==> config.mk <==
export PLATFORM = ihp-sg13g2
export DESIGN_NAME = vga_timing_gen
export DESIGN_NICKNAME = d
export VERILOG_FILES = /design/src/rtl/vga_timing_gen.sv
export SDC_FILE = /design/constraint.sdc
export NUM_CORES = 1
export LEC_CHECK = 0
export ABC_CLOCK_PERIOD_IN_PS = 3100
export BUFFER_PORTS_ARGS = -buffer_cell sg13g2_buf_2
export CAP_MARGIN = 20
export CORE_ASPECT_RATIO = 1.1
export CORE_MARGIN = 20
export CORE_UTILIZATION = 51
export CTS_CLUSTER_DIAMETER = 50
export DETAILED_ROUTE_END_ITERATION = 12
export PLACE_DENSITY = 0.72
export SLEW_MARGIN = 20
export SYNTH_ARGS = -nofsm -noshare
export SYNTH_HDL_FRONTEND = slang
export SYNTH_SLANG_ARGS = --single-unit
==> constraint.sdc <==
create_clock -name sclk -period 3.1 [get_ports sclk]
set_clock_uncertainty 0.15 [all_clocks]
set_input_delay 0.775 -clock sclk [delete_from_list [all_inputs] [get_ports sclk]]
set_output_delay 0.775 -clock sclk [all_outputs]
set_load 0.05 [all_outputs]
==> src/rtl/vga_timing_gen.sv <==
// VGA raster timing and RGB565 test-pattern generator on sclk with an internal pixel strobe.
// Counters and every output update together on the pixel-strobe edge and hold in between.
module vga_timing_gen #(
    parameter int CLK_DIV  = 2,
    parameter int H_SYNC   = 96,
    parameter int H_BP     = 48,
    parameter int H_ACT    = 640,
    parameter int H_FP     = 16,
    parameter int V_SYNC   = 2,
    parameter int V_BP     = 33,
    parameter int V_ACT    = 480,
    parameter int V_FP     = 10,
    parameter bit SYNC_POL = 1'b0
) (
    input  logic        sclk,
    input  logic        s_rst_n,
    input  logic [1:0]  mode,
    input  logic [15:0] solid_rgb,
    output logic        pix_en,
    output logic        vga_hsync,
    output logic        vga_vsync,
    output logic        vga_de,
    output logic [11:0] pix_x,
    output logic [11:0] pix_y,
    output logic        frame_start,
    output logic [15:0] vga_rgb
);

    localparam int H_TOTAL = H_SYNC + H_BP + H_ACT + H_FP;
    localparam int V_TOTAL = V_SYNC + V_BP + V_ACT + V_FP;
    localparam int BAR_W   = H_ACT / 8;

    localparam logic [3:0]  DIV_LAST  = 4'(CLK_DIV - 1);
    localparam logic [11:0] H_LAST    = 12'(H_TOTAL - 1);
    localparam logic [11:0] V_LAST    = 12'(V_TOTAL - 1);
    localparam logic [11:0] HS_END    = 12'(H_SYNC);
    localparam logic [11:0] VS_END    = 12'(V_SYNC);
    localparam logic [11:0] HA_START  = 12'(H_SYNC + H_BP);
    localparam logic [11:0] HA_END    = 12'(H_SYNC + H_BP + H_ACT);
    localparam logic [11:0] VA_START  = 12'(V_SYNC + V_BP);
    localparam logic [11:0] VA_END    = 12'(V_SYNC + V_BP + V_ACT);
    localparam logic [11:0] X_LAST    = 12'(H_ACT - 1);
    localparam logic [11:0] Y_LAST    = 12'(V_ACT - 1);

    logic [3:0]  div_cnt;
    logic [11:0] h_cnt;
    logic [11:0] v_cnt;
    logic [1:0]  mode_q;
    logic [15:0] solid_q;

    logic        tick;
    logic [11:0] h_nxt;
    logic [11:0] v_nxt;
    logic        frame_nxt;
    logic        de_nxt;
    logic [11:0] x_nxt;
    logic [11:0] y_nxt;
    logic [1:0]  mode_nxt;
    logic [15:0] solid_nxt;
    logic [2:0]  bar;
    logic [15:0] bar_rgb;
    logic        grid_on;
    logic [15:0] rgb_nxt;

    assign tick = (div_cnt == DIV_LAST);

    always_comb begin
        h_nxt = (h_cnt == H_LAST) ? 12'd0 : h_cnt + 12'd1;
        v_nxt = v_cnt;
        if (h_cnt == H_LAST) begin
            v_nxt = (v_cnt == V_LAST) ? 12'd0 : v_cnt + 12'd1;
        end
        frame_nxt = (h_nxt == 12'd0) && (v_nxt == 12'd0);
        de_nxt    = (h_nxt >= HA_START) && (h_nxt < HA_END) &&
                    (v_nxt >= VA_START) && (v_nxt < VA_END);
        x_nxt     = de_nxt ? h_nxt - HA_START : 12'd0;
        y_nxt     = de_nxt ? v_nxt - VA_START : 12'd0;
        // a new frame's pattern selection applies from its very first pixel
        mode_nxt  = frame_nxt ? mode : mode_q;
        solid_nxt = frame_nxt ? solid_rgb : solid_q;
    end

    // bar index by compare chain against constant bar boundaries
    always_comb begin
        bar = 3'd0;
        for (int k = 1; k < 8; k++) begin
            if (x_nxt >= 12'(k * BAR_W)) bar = 3'(k);
        end
        case (bar)
            3'd0:    bar_rgb = 16'hFFFF;
            3'd1:    bar_rgb = 16'hFFE0;
            3'd2:    bar_rgb = 16'h07FF;
            3'd3:    bar_rgb = 16'h07E0;
            3'd4:    bar_rgb = 16'hF81F;
            3'd5:    bar_rgb = 16'hF800;
            3'd6:    bar_rgb = 16'h001F;
            default: bar_rgb = 16'h0000;
        endcase
    end

    always_comb begin
        grid_on = (x_nxt[4:0] == 5'd0) || (y_nxt[4:0] == 5'd0) ||
                  (x_nxt == X_LAST) || (y_nxt == Y_LAST);
        rgb_nxt = 16'h0000;
        if (de_nxt) begin
            case (mode_nxt)
                2'd0:    rgb_nxt = solid_nxt;
                2'd1:    rgb_nxt = bar_rgb;
                2'd2:    rgb_nxt = grid_on ? 16'hFFFF : 16'h0000;
                default: rgb_nxt = {x_nxt[8:4], y_nxt[8:3], 5'b0};
            endcase
        end
    end

    always_ff @(posedge sclk or negedge s_rst_n) begin
        if (!s_rst_n) begin
            div_cnt     <= 4'd0;
            h_cnt       <= H_LAST;
            v_cnt       <= V_LAST;
            mode_q      <= 2'd0;
            solid_q     <= 16'h0000;
            pix_en      <= 1'b0;
            vga_hsync   <= ~SYNC_POL;
            vga_vsync   <= ~SYNC_POL;
            vga_de      <= 1'b0;
            pix_x       <= 12'd0;
            pix_y       <= 12'd0;
            frame_start <= 1'b0;
            vga_rgb     <= 16'h0000;
        end else begin
            div_cnt     <= tick ? 4'd0 : div_cnt + 4'd1;
            pix_en      <= tick;
            frame_start <= tick && frame_nxt;
            if (tick) begin
                h_cnt     <= h_nxt;
                v_cnt     <= v_nxt;
                mode_q    <= mode_nxt;
                solid_q   <= solid_nxt;
                vga_hsync <= (h_nxt < HS_END) ? SYNC_POL : ~SYNC_POL;
                vga_vsync <= (v_nxt < VS_END) ? SYNC_POL : ~SYNC_POL;
                vga_de    <= de_nxt;
                pix_x     <= x_nxt;
                pix_y     <= y_nxt;
                vga_rgb   <= rgb_nxt;
            end
        end
    end

endmodule

### Word level (Yosys, flattened, before mapping)

Cells that the tools add are included.

* $add $sub $neg: 5
* order comparisons: 13
* equal/unequal tests: 13
* muxes and demuxes: 21
* reduce and logical (&&, ||, !) cells: 14

Operators with widths (number)
* $pmux W16 S7: 1
* $mux W12: 5
* $mux W16: 3
* $pmux W16 S3: 1
* $eq A12 B10 Y1 const B: 3
* $ge A12 B8 Y1 const B: 3
* $ge A12 B9 Y1 const B: 3
* $add A12 B1 Y12 const B: 2
* $logic_not A12 Y1: 2
* $lt A12 B10 Y1 const B: 2
* $mux W3: 6
* $eq A12 B9 Y1 const B: 1
* $ge A12 B10 Y1 const B: 1
* $ge A12 B6 Y1 const B: 1
* $ge A12 B7 Y1 const B: 1
* $lt A12 B2 Y1 const B: 1
* $lt A12 B7 Y1 const B: 1
* $sub A12 B6 Y12 const B: 1
* $sub A12 B8 Y12 const B: 1
* $logic_not A5 Y1: 2
* $eq A3 B3 Y1 const B: 3
* $eq A3 B2 Y1 const B: 2
* $logic_and A1 B1 Y1: 5
* $add A4 B1 Y4 const B: 1
* other kinds (10): 14

* register bits: 91
* word-level logic and storage cells: 79

### Longest topological paths before layout

Gate-level depths: netlist of the first run.

* depth in word-level cells: 19
* gate-level depth with buffers: 14
* depth with buffers taken out: 9

### Least setup slack after synthesis of the first run

Ideal clock, no wire load.

* kind: reg-to-reg
* start point: reg h_cnt[0]
* end point: reg vga_rgb[4]
* library setup time: 129 ps
* arrival: 1890 ps
* required time: 2821 ps
* path slack: 931 ps
* stages on the path, launching flop included: 13
* buffers on the path: 3
* cells stage by stage: dfrbpq_1 -> buf_8 -> nor4_2 -> buf_8 -> nand4_1 -> buf_2 -> nor3_1 -> mux2_1 -> nor3_1 -> and3_1 -> a22oi_1 -> o21ai_1 -> nand3_1

* word-level cells in the longest chain between the ends: 19
* elaborated cells between the ends (all ways): 55
* classes of those cells: add/sub (3); order compare (11); eq/ne (11); mux (17); reduce/logical (13)

RTL lines
* from (decl): line 46 `logic [11:0] h_cnt;`
* from (signal assigned): line 135 `h_cnt <= h_nxt;`
* $add A12 B1 Y12 or $eq A12 B10 Y1 (tied branches): line 68, 70
* $mux W12: line 68 `h_nxt = (h_cnt == H_LAST) ? 12'd0 : h_cnt + 12'd1;`
* $ge A12 B8 Y1 or $lt A12 B10 Y1 (tied branches): line 74 `de_nxt = (h_nxt >= HA_START) && (h_nxt < HA_END) &&`
* $logic_and A1 B1 Y1 (2 in a row): line 74
* $logic_and A1 B1 Y1: line 75 `(v_nxt >= VA_START) && (v_nxt < VA_END);`
* $mux W12: line 76 `x_nxt = de_nxt ? h_nxt - HA_START : 12'd0;`
* $ge A12 B7 Y1: line 87 `if (x_nxt >= 12'(k * BAR_W)) bar = 3'(k);`
* $mux W1: line 87
* $mux W3 (6 in a row): line 87
* $eq A3 B3 Y1 (tied with other cells): line 89 `case (bar)`
* $pmux W16 S7: line 89
* $pmux W16 S3: line 106 `case (mode_nxt)`
* $mux W16 *: line 105 `if (de_nxt) begin`
* to (signal assigned): line 144 `vga_rgb <= rgb_nxt;`
* to (decl): line 26 `output logic [15:0] vga_rgb`

Mark *: on every way between the ends. The rest lies on a longest branch, timed or not.
A chain may end at the register's enable or synchronous reset.

### Worst setup path after layout of the first run

* start point: reg h_cnt[5]
* end point: reg vga_rgb[5]

Same word-level chain as after synthesis.

==> results of run 1 <==
==> sequential cells by signal, summed over array words and instances (netlist names) <==
register,cells
vga_vsync,1
pix_x,10
pix_y,9
h_cnt,12
vga_de,1
pix_en,1
div_cnt,4
v_cnt,12
frame_start,1
vga_rgb,16
vga_hsync,1
solid_q,16
mode_q,2
==> cell usage after synthesis (2+ instances only) <==
| master | instances |
|---|---|
| a21o_1 | 14 |
| a21oi_1 | 15 |
| a221oi_1 | 16 |
| a22oi_1 | 23 |
| and2_1 | 17 |
| and3_1 | 4 |
| and4_1 | 3 |
| buf_1 | 36 |
| buf_2 | 7 |
| buf_4 | 12 |
| buf_8 | 2 |
| dfrbpq_1 | 86 |
| inv_1 | 15 |
| mux2_1 | 33 |
| nand2_1 | 87 |
| nand2b_1 | 11 |
| nand3_1 | 34 |
| nand3b_1 | 6 |
| nand4_1 | 12 |
| nor2_1 | 44 |
| nor2_2 | 2 |
| nor2b_1 | 9 |
| nor3_1 | 20 |
| nor3_2 | 3 |
| nor4_1 | 9 |
| nor4_2 | 3 |
| o21ai_1 | 38 |
| or2_1 | 7 |
| or3_1 | 4 |
| or4_1 | 4 |
| xnor2_1 | 24 |
| xor2_1 | 7 |
==> path summary, 6_finish.rpt <==
kind,startpoint,endpoint,slack (ns),cells past startpoint
min in group asynchronous,s_rst_n,pix_x[5]$_DFFE_PN0P_,0.58,1
setup / recovery,h_cnt[5]$_DFFE_PN0P_,vga_rgb[5]$_DFFE_PN0P_,0.34,14
setup reg to reg,h_cnt[5]$_DFFE_PN0P_,vga_rgb[5]$_DFFE_PN0P_,0.34,14
hold / removal,pix_x[5]$_DFFE_PN0P_,pix_x[5]$_DFFE_PN0P_,0.13,2
hold reg to reg,pix_x[5]$_DFFE_PN0P_,pix_x[5]$_DFFE_PN0P_,0.13,2
max in group asynchronous,s_rst_n,solid_q[13]$_DFFE_PN0P_,1.51,4
==> worst max-delay path, stage by stage, from the launching register on <==
cell and delay (ns):
dfrbpq_1 0.26, buf_1 0.20, buf_1 0.20, and3_1 0.22, a22oi_1 0.09, or3_1 0.15, a22oi_1 0.18, nand3_1 0.21
nor2_1 0.13, buf_1 0.19, buf_1 0.17, buf_1 0.18, nor2_1 0.08, a221oi_1 0.12, a22oi_1 0.10
==> layout make-up <==
type                    instances  area (µm²)  area share [%]
repair buffers                119         978            9.05
flip-flops and latches         86        4210            39.0
clock inverters                10        54.4           0.503
clock buffers                  17         749            6.93
tie cells                       5        36.3           0.336
inverters                      15        81.6           0.755
multi-input cells             451        4700            43.5
==> per-stage QoR <==
stage / setup WS (ns) / hold slack, ns / total power, W
floorplan: 0.931 / 0.108 / 0.00154
global placement: 0.594 / 0.119 / 0.00157
detailed placement: 0.461 / 0.126 / 0.00157
CTS: 0.411 / 0.134 / 0.00272
global route: 0.171 / 0.143 / 0.00277
finish: 0.340 / 0.130 / 0.00271
==> layer usage <==
metal   up-vias  track usage (%)  routed length, µm
Metal5        -                0                 12
Metal3      186             13.9               8890
Metal2     2259             21.6              10100
Metal1     2370                -                  -
Metal4        3            0.117                941
==> power groups by stage <==
| stage | registers [W] | clock network, W | logic, W |
|---|---|---|---|
| global placement | 0.00151 | 0 | 0.0000619 |
| detailed placement | 0.00151 | 0 | 0.0000631 |
| CTS | 0.00149 | 0.00116 | 0.0000637 |
| floorplan | 0.00151 | 0 | 0.0000303 |
| finish | 0.00149 | 0.00115 | 0.0000640 |
| global route | 0.00149 | 0.00121 | 0.0000699 |
==> cells by family (layout without fill, tap and decap cells) <==
| family | after synthesis | count (layout) | share of synthesized area, % |
|---|---|---|---|
| multiplexers | 33 | 33 | 6.27 |
| AO/OA/AOI/OAI | 107 | 107 | 12.1 |
| XOR/XNOR | 31 | 31 | 4.71 |
| other | 1 | 5 | 0.0760 |
| buffers and inverters | 72 | 161 | 6.58 |
| flip-flops | 86 | 86 | 44.1 |
| AND/OR/NAND/NOR | 280 | 280 | 26.1 |
==> impl_metrics.ini, run 1 <==
[finish]
final_util_pct = 59.4
nNetsFinal = 715
drive_above_1_share_pct = 12.4
mostFrequentLayoutCells = 87 x nand2_1, 86 x dfrbpq_1, 59 x buf_2, 59 x buf_1, 44 x nor2_1
area_growth_pct = 13.2
finalNonFillerCells = 703
final_area_um2 = 10800
fill_cells = 973
final_common_cell = nand2_1
diodes = 0

[sta]
drv_fanout = 1
slew_headroom_pct = 83.2
fmax_mhz = 362
tns_ns = 0
hold_viol = 0
setup_violations = 0
post-route-period-util_pct = 89.0
grt_setup_unrepaired = false
finalMaxSlewViolations = 0
fin_crit_ns = 2.76
worst_pin_slew_ns = 0.421

[global_routing]
grt_antenna_before_repair = 0
grt_max_degree = 17
grt.overflow.total = 0
grt_pass1_wl_um = 31100
grt_pass1_vias = 4806
grt_use_total_pct = 8.70

[placed_design]
dpl.cell_count = 676
hpwl_um = 15500
port_buffers = 59
dpl_cell_area_um2 = 10000
gp_congestion = 0.522

[power]
internal_power_w = 0.00229
p_sw_w = 0.000413
p_leak_nw = 526
power_density_nw_per_um2 = 250
swShare_pct = 15.2
pwr-share-seq_pct = 55.2
p_comb_share_pct = 2.4
vdd_drop_max_mv = 1.86
pwr-share-clk_pct = 42.5

[drt]
drt_first_iter_violations = 303
dr.pass1.iters = 4
finalWirelength_um = 20000
via_per_inst = 6.85
ant_nets = 0
via_count = 4818
drc = 0
wl_per_cell_um = 28.4

[synthesis]
ys_seq_area_share_pct = 44.1
synth_area_um2 = 9550
ys_warn_count = 1
ys_types = 35
yosys.area.top_type = dfrbpq_1
ys_top_cells_by_area = dfrbpq_1 44%, nand2_1 6.6%, mux2_1 6.3%
synthFlopType = dfrbpq_1
synth_top_area_share_pct = 44.1
ys_ff_latch = 86
synthCells = 610
syn_area_per_cell_um2 = 15.7

[floorplanning]
initial_core_util_pct = 52.5
die_y_um = 184
die-area_um2 = 31300
taps = 0
rows = 37
die_width_um = 170
ios = 65
coreArea_um2 = 18200

[clock_tree]
insertion_delay_ns = 0.30
clkTransAtPathRegs_ns = 0.03
cts_buffers = 17
clock-sinks = 86
h-tree-depth = 4
cts_buffer_depth = 2
root_buffer = buf_8
cts-resized-gates = 0
cts_hold_buf = 0
cts_setup_buffers = 0
cts_tree = built

[worst_setup_path]
cp-start-kind = flop
crit_fanout = 8
cp.required_ns = 3.11
worstSetupEndpointType = flop
crit_arrival_ns = 2.77
path_class = reg2reg

[flow_run]
cap_viol_max_count = 0

[status]
outcome = finished with violations
violations = fanout limit

[min_path]
hp-class = reg2reg
Note: power is estimated with default switching activity, not from simulation.
==> inputs of run 2 (changes only) <==
--- a/config.mk
+++ b/config.mk
@@ -5,6 +5,7 @@
 export SDC_FILE = /design/constraint.sdc
 export NUM_CORES = 1
 export LEC_CHECK = 0
+export ABC_AREA = 1
 export ABC_CLOCK_PERIOD_IN_PS = 3100
 export BUFFER_PORTS_ARGS = -buffer_cell sg13g2_buf_2
 export CAP_MARGIN = 20
@@ -13,7 +14,7 @@
 export CORE_UTILIZATION = 51
 export CTS_CLUSTER_DIAMETER = 50
 export DETAILED_ROUTE_END_ITERATION = 12
-export PLACE_DENSITY = 0.72
+export PLACE_DENSITY = 0.73
 export SLEW_MARGIN = 20
 export SYNTH_ARGS = -nofsm -noshare
 export SYNTH_HDL_FRONTEND = slang
==> impl_metrics.ini, run 2 <==
[status]
outcome = finished with violations
violations = fanout limit

[clock_tree]
cts_tree = built
insertion_delay_ns = 0.34
cts_hold_buf = 0
clock-sinks = 86
cts_buffers = 17
root_buffer = buf_4
cts_buffer_depth = 2
clkTransAtPathRegs_ns = 0.04
h-tree-depth = 4

[floorplanning]
rows = 35
die-area_um2 = 29000
ios = 65
coreArea_um2 = 16400
die_width_um = 164
die_y_um = 177
taps = 0
initial_core_util_pct = 52.9

[global_routing]
grt_max_degree = 17
busiest_layer = Metal2
grt_pass1_wl_um = 27200
grtUsagemetal4_pct = 0.249
grt_use_metal3_pct = 13.1
grt_pass1_vias = 4398
grt_antenna_before_repair = 0
grt.overflow.total = 0
grt_use_total_pct = 8.19
metal2_usage_pct = 20.2

[flow_run]
cap_viol_max_count = 0

[drt]
via_per_inst = 6.01
ant_nets = 0
dr.pass1.iters = 5
finalWirelength_um = 17600
via_count = 4489
drc = 0
wl_metal4_um = 936
route.metal3.wl_um = 7700
drt_first_iter_violations = 254
wl_per_cell_um = 23.5
wl_metal2_um = 8900

[power]
p_leak_nw = 444
vdd_drop_max_mv = 3.13
finalPower_w = 0.00226
power_density_nw_per_um2 = 224

[sta]
fmax_mhz = 332
setup_violations = 0
worst_pin_slew_ns = 0.576
drv_fanout = 1
slew_headroom_pct = 77.0
grt_setup_unrepaired = true
fin_crit_ns = 3.02
finalMaxSlewViolations = 0
post-route-period-util_pct = 97.3
hold_viol = 0

[synthesis]
ys_ff_latch = 86
yosys.area.top_type = dfrbpq_1
yosysMostFrequentCell = nand2_1
synthCells = 606
synth_top_area_share_pct = 48.6
ys_warn_count = 1
ys_top_cells_by_area = dfrbpq_1 49%, nand2_1 10%, o21ai_1 5.3%
synth_area_um2 = 8670
synthFlopType = dfrbpq_1
synth.cells.most_frequent = 120 x nand2_1, 86 x dfrbpq_1, 69 x inv_1
ys_seq_area_share_pct = 48.6
ys_types = 32
syn_area_per_cell_um2 = 14.3

[finish]
final_util_pct = 61.6
final_common_cell = nand2_1
multi_input_area_um2 = 3810
register_area_um2 = 4220
area_growth_pct = 16.5
reg_top3 = solid_q (16), vga_rgb (16)
drive_above_1_share_pct = 17.8
mostFrequentLayoutCells = 114 x nand2_1, 84 x dfrbpq_1, 79 x inv_1, 74 x buf_1, 68 x buf_2
finalNonFillerCells = 747
nNetsFinal = 759
diodes = 0
fill_cells = 892

[worst_setup_path]
cp-start-kind = flop
crit_fanout = 8
crit_arrival_ns = 3.09
cp.required_ns = 3.17
worstSetupEndpointType = flop
path_class = reg2reg

[placed_design]
hpwl_um = 13700
dpl.cell_count = 689
gp_congestion = 0.523
port_buffers = 59

[min_path]
hp-class = reg2reg
==> run 2: cell types whose count changed after synthesis, sizes merged, moves of 16 or more <==
cell / change
a221oi: -16
a21oi: +30
buf: -23
nand2: +40
inv: +57
nor2: +19
mux2: -30
==> run 2: final cells by class <==
class                      count  share of cell area, %
multi-input combinational    413                   37.7
clock inverter                10                  0.539
inverter                      72                   4.01
sequential                    86                   41.8
timing repair buffer         144                   11.7
clock buffer                  17                   3.88
tie                            5                  0.359
==> run 2: path summary, 6_finish.rpt <==
check	startpoint	to	slack, ns	cells after the start
min in group asynchronous	s_rst_n	solid_q[4]$_DFFE_PN0P_	0.51	1
max reg2reg	h_cnt[1]$_DFFE_PN1P_	vga_rgb[11]$_DFFE_PN0P_	0.08	26
max in group asynchronous	s_rst_n	solid_q[15]$_DFFE_PN0P_	1.63	4
max	h_cnt[1]$_DFFE_PN1P_	vga_rgb[11]$_DFFE_PN0P_	0.08	26
min	div_cnt[0]$_DFF_PN0_	div_cnt[0]$_DFF_PN0_	0.13	1
min reg2reg	div_cnt[0]$_DFF_PN0_	div_cnt[0]$_DFF_PN0_	0.13	1
==> run 2: what timing repair did <==
item,CTS,global route
resized for setup,0,22
endpoints found under the hold margin,0,0
pin swaps,4,15
setup buffers,4,27
setup endpoints to repair,11,34
==> run 2: per-stage QoR <==
| step | instance area, µm² | worst slack [ns] | TNS, ns | hold slack [ns] |
|---|---|---|---|---|
| 5_1_grt | 10100 | -0.0988 | -1.07 | 0.149 |
| 3_3_place_gp | 9330 | 0.0432 | 0 | 0.113 |
| 6_report | 10100 | 0.0839 | 0 | 0.131 |
| 2_1_floorplan | 8700 | 0.503 | 0 | 0.0969 |
| 3_5_place_dp | 9330 | -0.0654 | -0.374 | 0.127 |
| 4_1_cts | 9810 | 0.000739 | 0 | 0.140 |
==> run 2: worst max-delay path, stage by stage (launching register included) <==
cell and delay [ns]:
dfrbpq_2 0.20, nor2_2 0.09, nand2_2 0.07, nor2_2 0.16, buf_1 0.12, nand3_1 0.09, nor2b_1 0.10, nor2b_2 0.08
nor2b_1 0.18, nor2_2 0.08, nand3_1 0.05, nand2_1 0.13, nand3_1 0.11, nor2b_1 0.05, nand2_1 0.05, nand2_1 0.07
nor3_2 0.17, buf_2 0.16, o21ai_1 0.11, buf_1 0.10, inv_1 0.03, o21ai_1 0.11, nand2b_1 0.06, nand3_1 0.08
and2_2 0.15, a21oi_2 0.07, nand2b_1 0.08
==> run 2: cell families (layout without fill, tap and decap cells) <==
group / Yosys count / count (layout) / synth area share [%]
and+or+nand+nor: 267 / 267 / 25.1
AOI/OAI and AO/OA: 121 / 121 / 13.8
buffers and inverters: 106 / 243 / 8.08
DFF: 86 / 86 / 48.6
xor gates and xnor gates: 22 / 22 / 3.68
muxes: 3 / 3 / 0.628
other: 1 / 5 / 0.0837
==> run 2: power breakdown <==
group          switching [W]  internal (W)   total, W
Combinational      0.0000484     0.0000222  0.0000706
Sequential        0.00000367       0.00149    0.00149
Clock               0.000296      0.000399   0.000695
Total               0.000348       0.00191    0.00226
==> run 2: routing by layer <==
layer / share of wire (%) / vias to the layer above
Metal5: 0.21 / -
Metal4: 5.3 / 6
Metal3: 44 / 167
Metal2: 51 / 2031
Metal1: - / 2285
==> inputs of run 3 (changes only) <==
--- a/config.mk
+++ b/config.mk
@@ -9,7 +9,6 @@
 export ABC_CLOCK_PERIOD_IN_PS = 3100
 export BUFFER_PORTS_ARGS = -buffer_cell sg13g2_buf_2
 export CAP_MARGIN = 20
-export CORE_ASPECT_RATIO = 1.1
 export CORE_MARGIN = 20
 export CORE_UTILIZATION = 51
 export CTS_CLUSTER_DIAMETER = 50
==> impl_metrics.ini, run 3 (same netlist as run 2, synthesis figures left out) <==
[status]
outcome = finished with violations
violations = fanout limit

[global_routing]
grt.overflow.total = 0
grt_pass1_wl_um = 26700
grt_use_total_pct = 8.02
grt_antenna_before_repair = 0
grt_pass1_vias = 4329
grt_max_degree = 17

[finish]
reg_top3 = solid_q (16), vga_rgb (16)
area_growth_pct = 14.9
final_common_cell = nand2_1
nNetsFinal = 745
fill_cells = 894
diodes = 0
final_area_um2 = 9960
drive_above_1_share_pct = 16.6
mostFrequentLayoutCells = 118 x nand2_1, 85 x dfrbpq_1, 79 x inv_1, 66 x buf_2, 63 x buf_1

[clock_tree]
clkTransAtPathRegs_ns = 0.04
insertion_delay_ns = 0.33
cts_tree = built
cts_hold_buf = 0
cts_buffers = 17
cts_buffer_depth = 2
h-tree-depth = 4
clock-sinks = 86
root_buffer = buf_4

[drt]
wl_metal2_um = 8120
drc = 0
wl_metal4_um = 460
dr.pass1.iters = 4
finalWirelength_um = 16700
via_per_inst = 5.84
via_count = 4284
ant_nets = 0
drt_first_iter_violations = 183
wl_per_cell_um = 22.8
route.metal3.wl_um = 8150

[power]
pwr-share-clk_pct = 30.7
p_comb_share_pct = 3.0
p_sw_w = 0.000343
internal_power_w = 0.00191
finalPower_w = 0.00225
pwr-share-seq_pct = 66.3
swShare_pct = 15.3
vdd_drop_max_mv = 4.05
power_density_nw_per_um2 = 226
p_leak_nw = 442

[sta]
worst_pin_slew_ns = 0.461
drv_fanout = 1
hold_viol = 0
post-route-period-util_pct = 94.0
fmax_mhz = 343
finalMaxSlewViolations = 0
slew_headroom_pct = 81.6
fin_ws_ns = 0.185
hold_ws_ns = 0.121
setup_violations = 0
fin_crit_ns = 2.91

[floorplanning]
ios = 65
initial_core_util_pct = 53.4
die_y_um = 170
rows = 33
coreArea_um2 = 16200
die_width_um = 170
taps = 0
die-area_um2 = 29000

[worst_setup_path]
critPathTopFamily = simple AND/OR/NAND/NOR gates
crit_path_frequent_cell = nand3_1
cp.required_ns = 3.17
worst_path_max_delay_cell = dfrbpq_1
critical_path.cell_chain = nor2_2 -> nand2_2 -> nor2_2 -> nand3_1 -> nor2b_2 -> nand3_1 -> nand2b_2 -> nor2_1 -> xnor2_1 -> nor2b_1 -> and2_1 -> nand2_1 -> nor3_2 -> buf_8 -> nand2_2 -> nand2b_1 -> o21ai_1 -> nand3_1 -> and2_2 -> a21oi_2 -> nand2b_1
worstSetupEndpointType = flop
path_class = reg2reg
crit_arrival_ns = 2.98
cp_num_buf_inv = 1
cp-start-kind = flop
slowest_delay_ns = 0.22
crit_fanout = 6

[placed_design]
dpl_cell_area_um2 = 9340
hpwl_um = 13300
port_buffers = 59
place_ws_ns = 0.0300
gp_congestion = 0.507

[min_path]
hp-class = reg2reg

[flow_run]
cap_viol_max_count = 0
[run 3: power groups by stage]
stage                     clock network [W]  logic (W)  registers [W]
final                              0.000691  0.0000683        0.00149
after global routing               0.000745  0.0000765        0.00149
after CTS                          0.000708  0.0000682        0.00149
after detailed placement                  0  0.0000676        0.00151
after global placement                    0  0.0000660        0.00151
after floorplan                           0  0.0000361        0.00151
[run 3: worst register-to-register path, delay by kind of cell, from the launching register on]
family          cells  stage delay [ns]
simple gates       17             1.97
compound gates      2             0.27
flops               1             0.22
buf+inv             1             0.12
xor+xnor            1             0.09
[run 3: final timing paths]
path | slack [ns] | cells after the start | from | to
worst min-delay path | 0.12 | 1 | div_cnt[0]$_DFF_PN0_ | div_cnt[0]$_DFF_PN0_
worst min register to register | 0.12 | 1 | div_cnt[0]$_DFF_PN0_ | div_cnt[0]$_DFF_PN0_
worst max register to register | 0.19 | 21 | h_cnt[1]$_DFFE_PN1P_ | vga_rgb[12]$_DFFE_PN0P_
worst max-delay path | 0.19 | 21 | h_cnt[1]$_DFFE_PN1P_ | vga_rgb[12]$_DFFE_PN0P_
min in group asynchronous | 0.52 | 1 | s_rst_n | solid_q[7]$_DFFE_PN0P_
max in group asynchronous | 1.60 | 4 | s_rst_n | h_cnt[3]$_DFFE_PN1P_
[run 3: metrics by stage]
step / std cells / TNS (ns) / util (%)
after floorplan: 610 / 0 / -
after global routing: 733 / -0.144 / 61.4
after global placement: 691 / 0 / 57.6
after detailed placement: 691 / 0 / 57.6
final: 733 / 0 / 61.4
after CTS: 718 / 0 / 60.3
[run 3: timing repair]
| item | in CTS | in global routing |
|---|---|---|
| setup endpoints to repair | 0 | 38 |
| setup buffers | 0 | 15 |
| gates resized for setup | 0 | 13 |
[run 3: routing by layer]
metal | part of all wire (%) | global-route usage, % | vias to the layer above
Metal5 | 0.11 | 0 | -
Metal4 | 2.7 | 0.0317 | 2
Metal3 | 49 | 13.9 | 95
Metal2 | 48 | 18.6 | 1933
Metal1 | - | - | 2254
[run 3: area by class of cell]
class	instances	area, µm²	share of cell area [%]
timing repair buffer	130	1080	10.8
inverter	72	401	4.03
clock inverter	10	54.4	0.547
tie	5	36.3	0.364
sequential	86	4210	42.3
multi-input combinational	413	3780	38.0
clock buffer	17	392	3.94
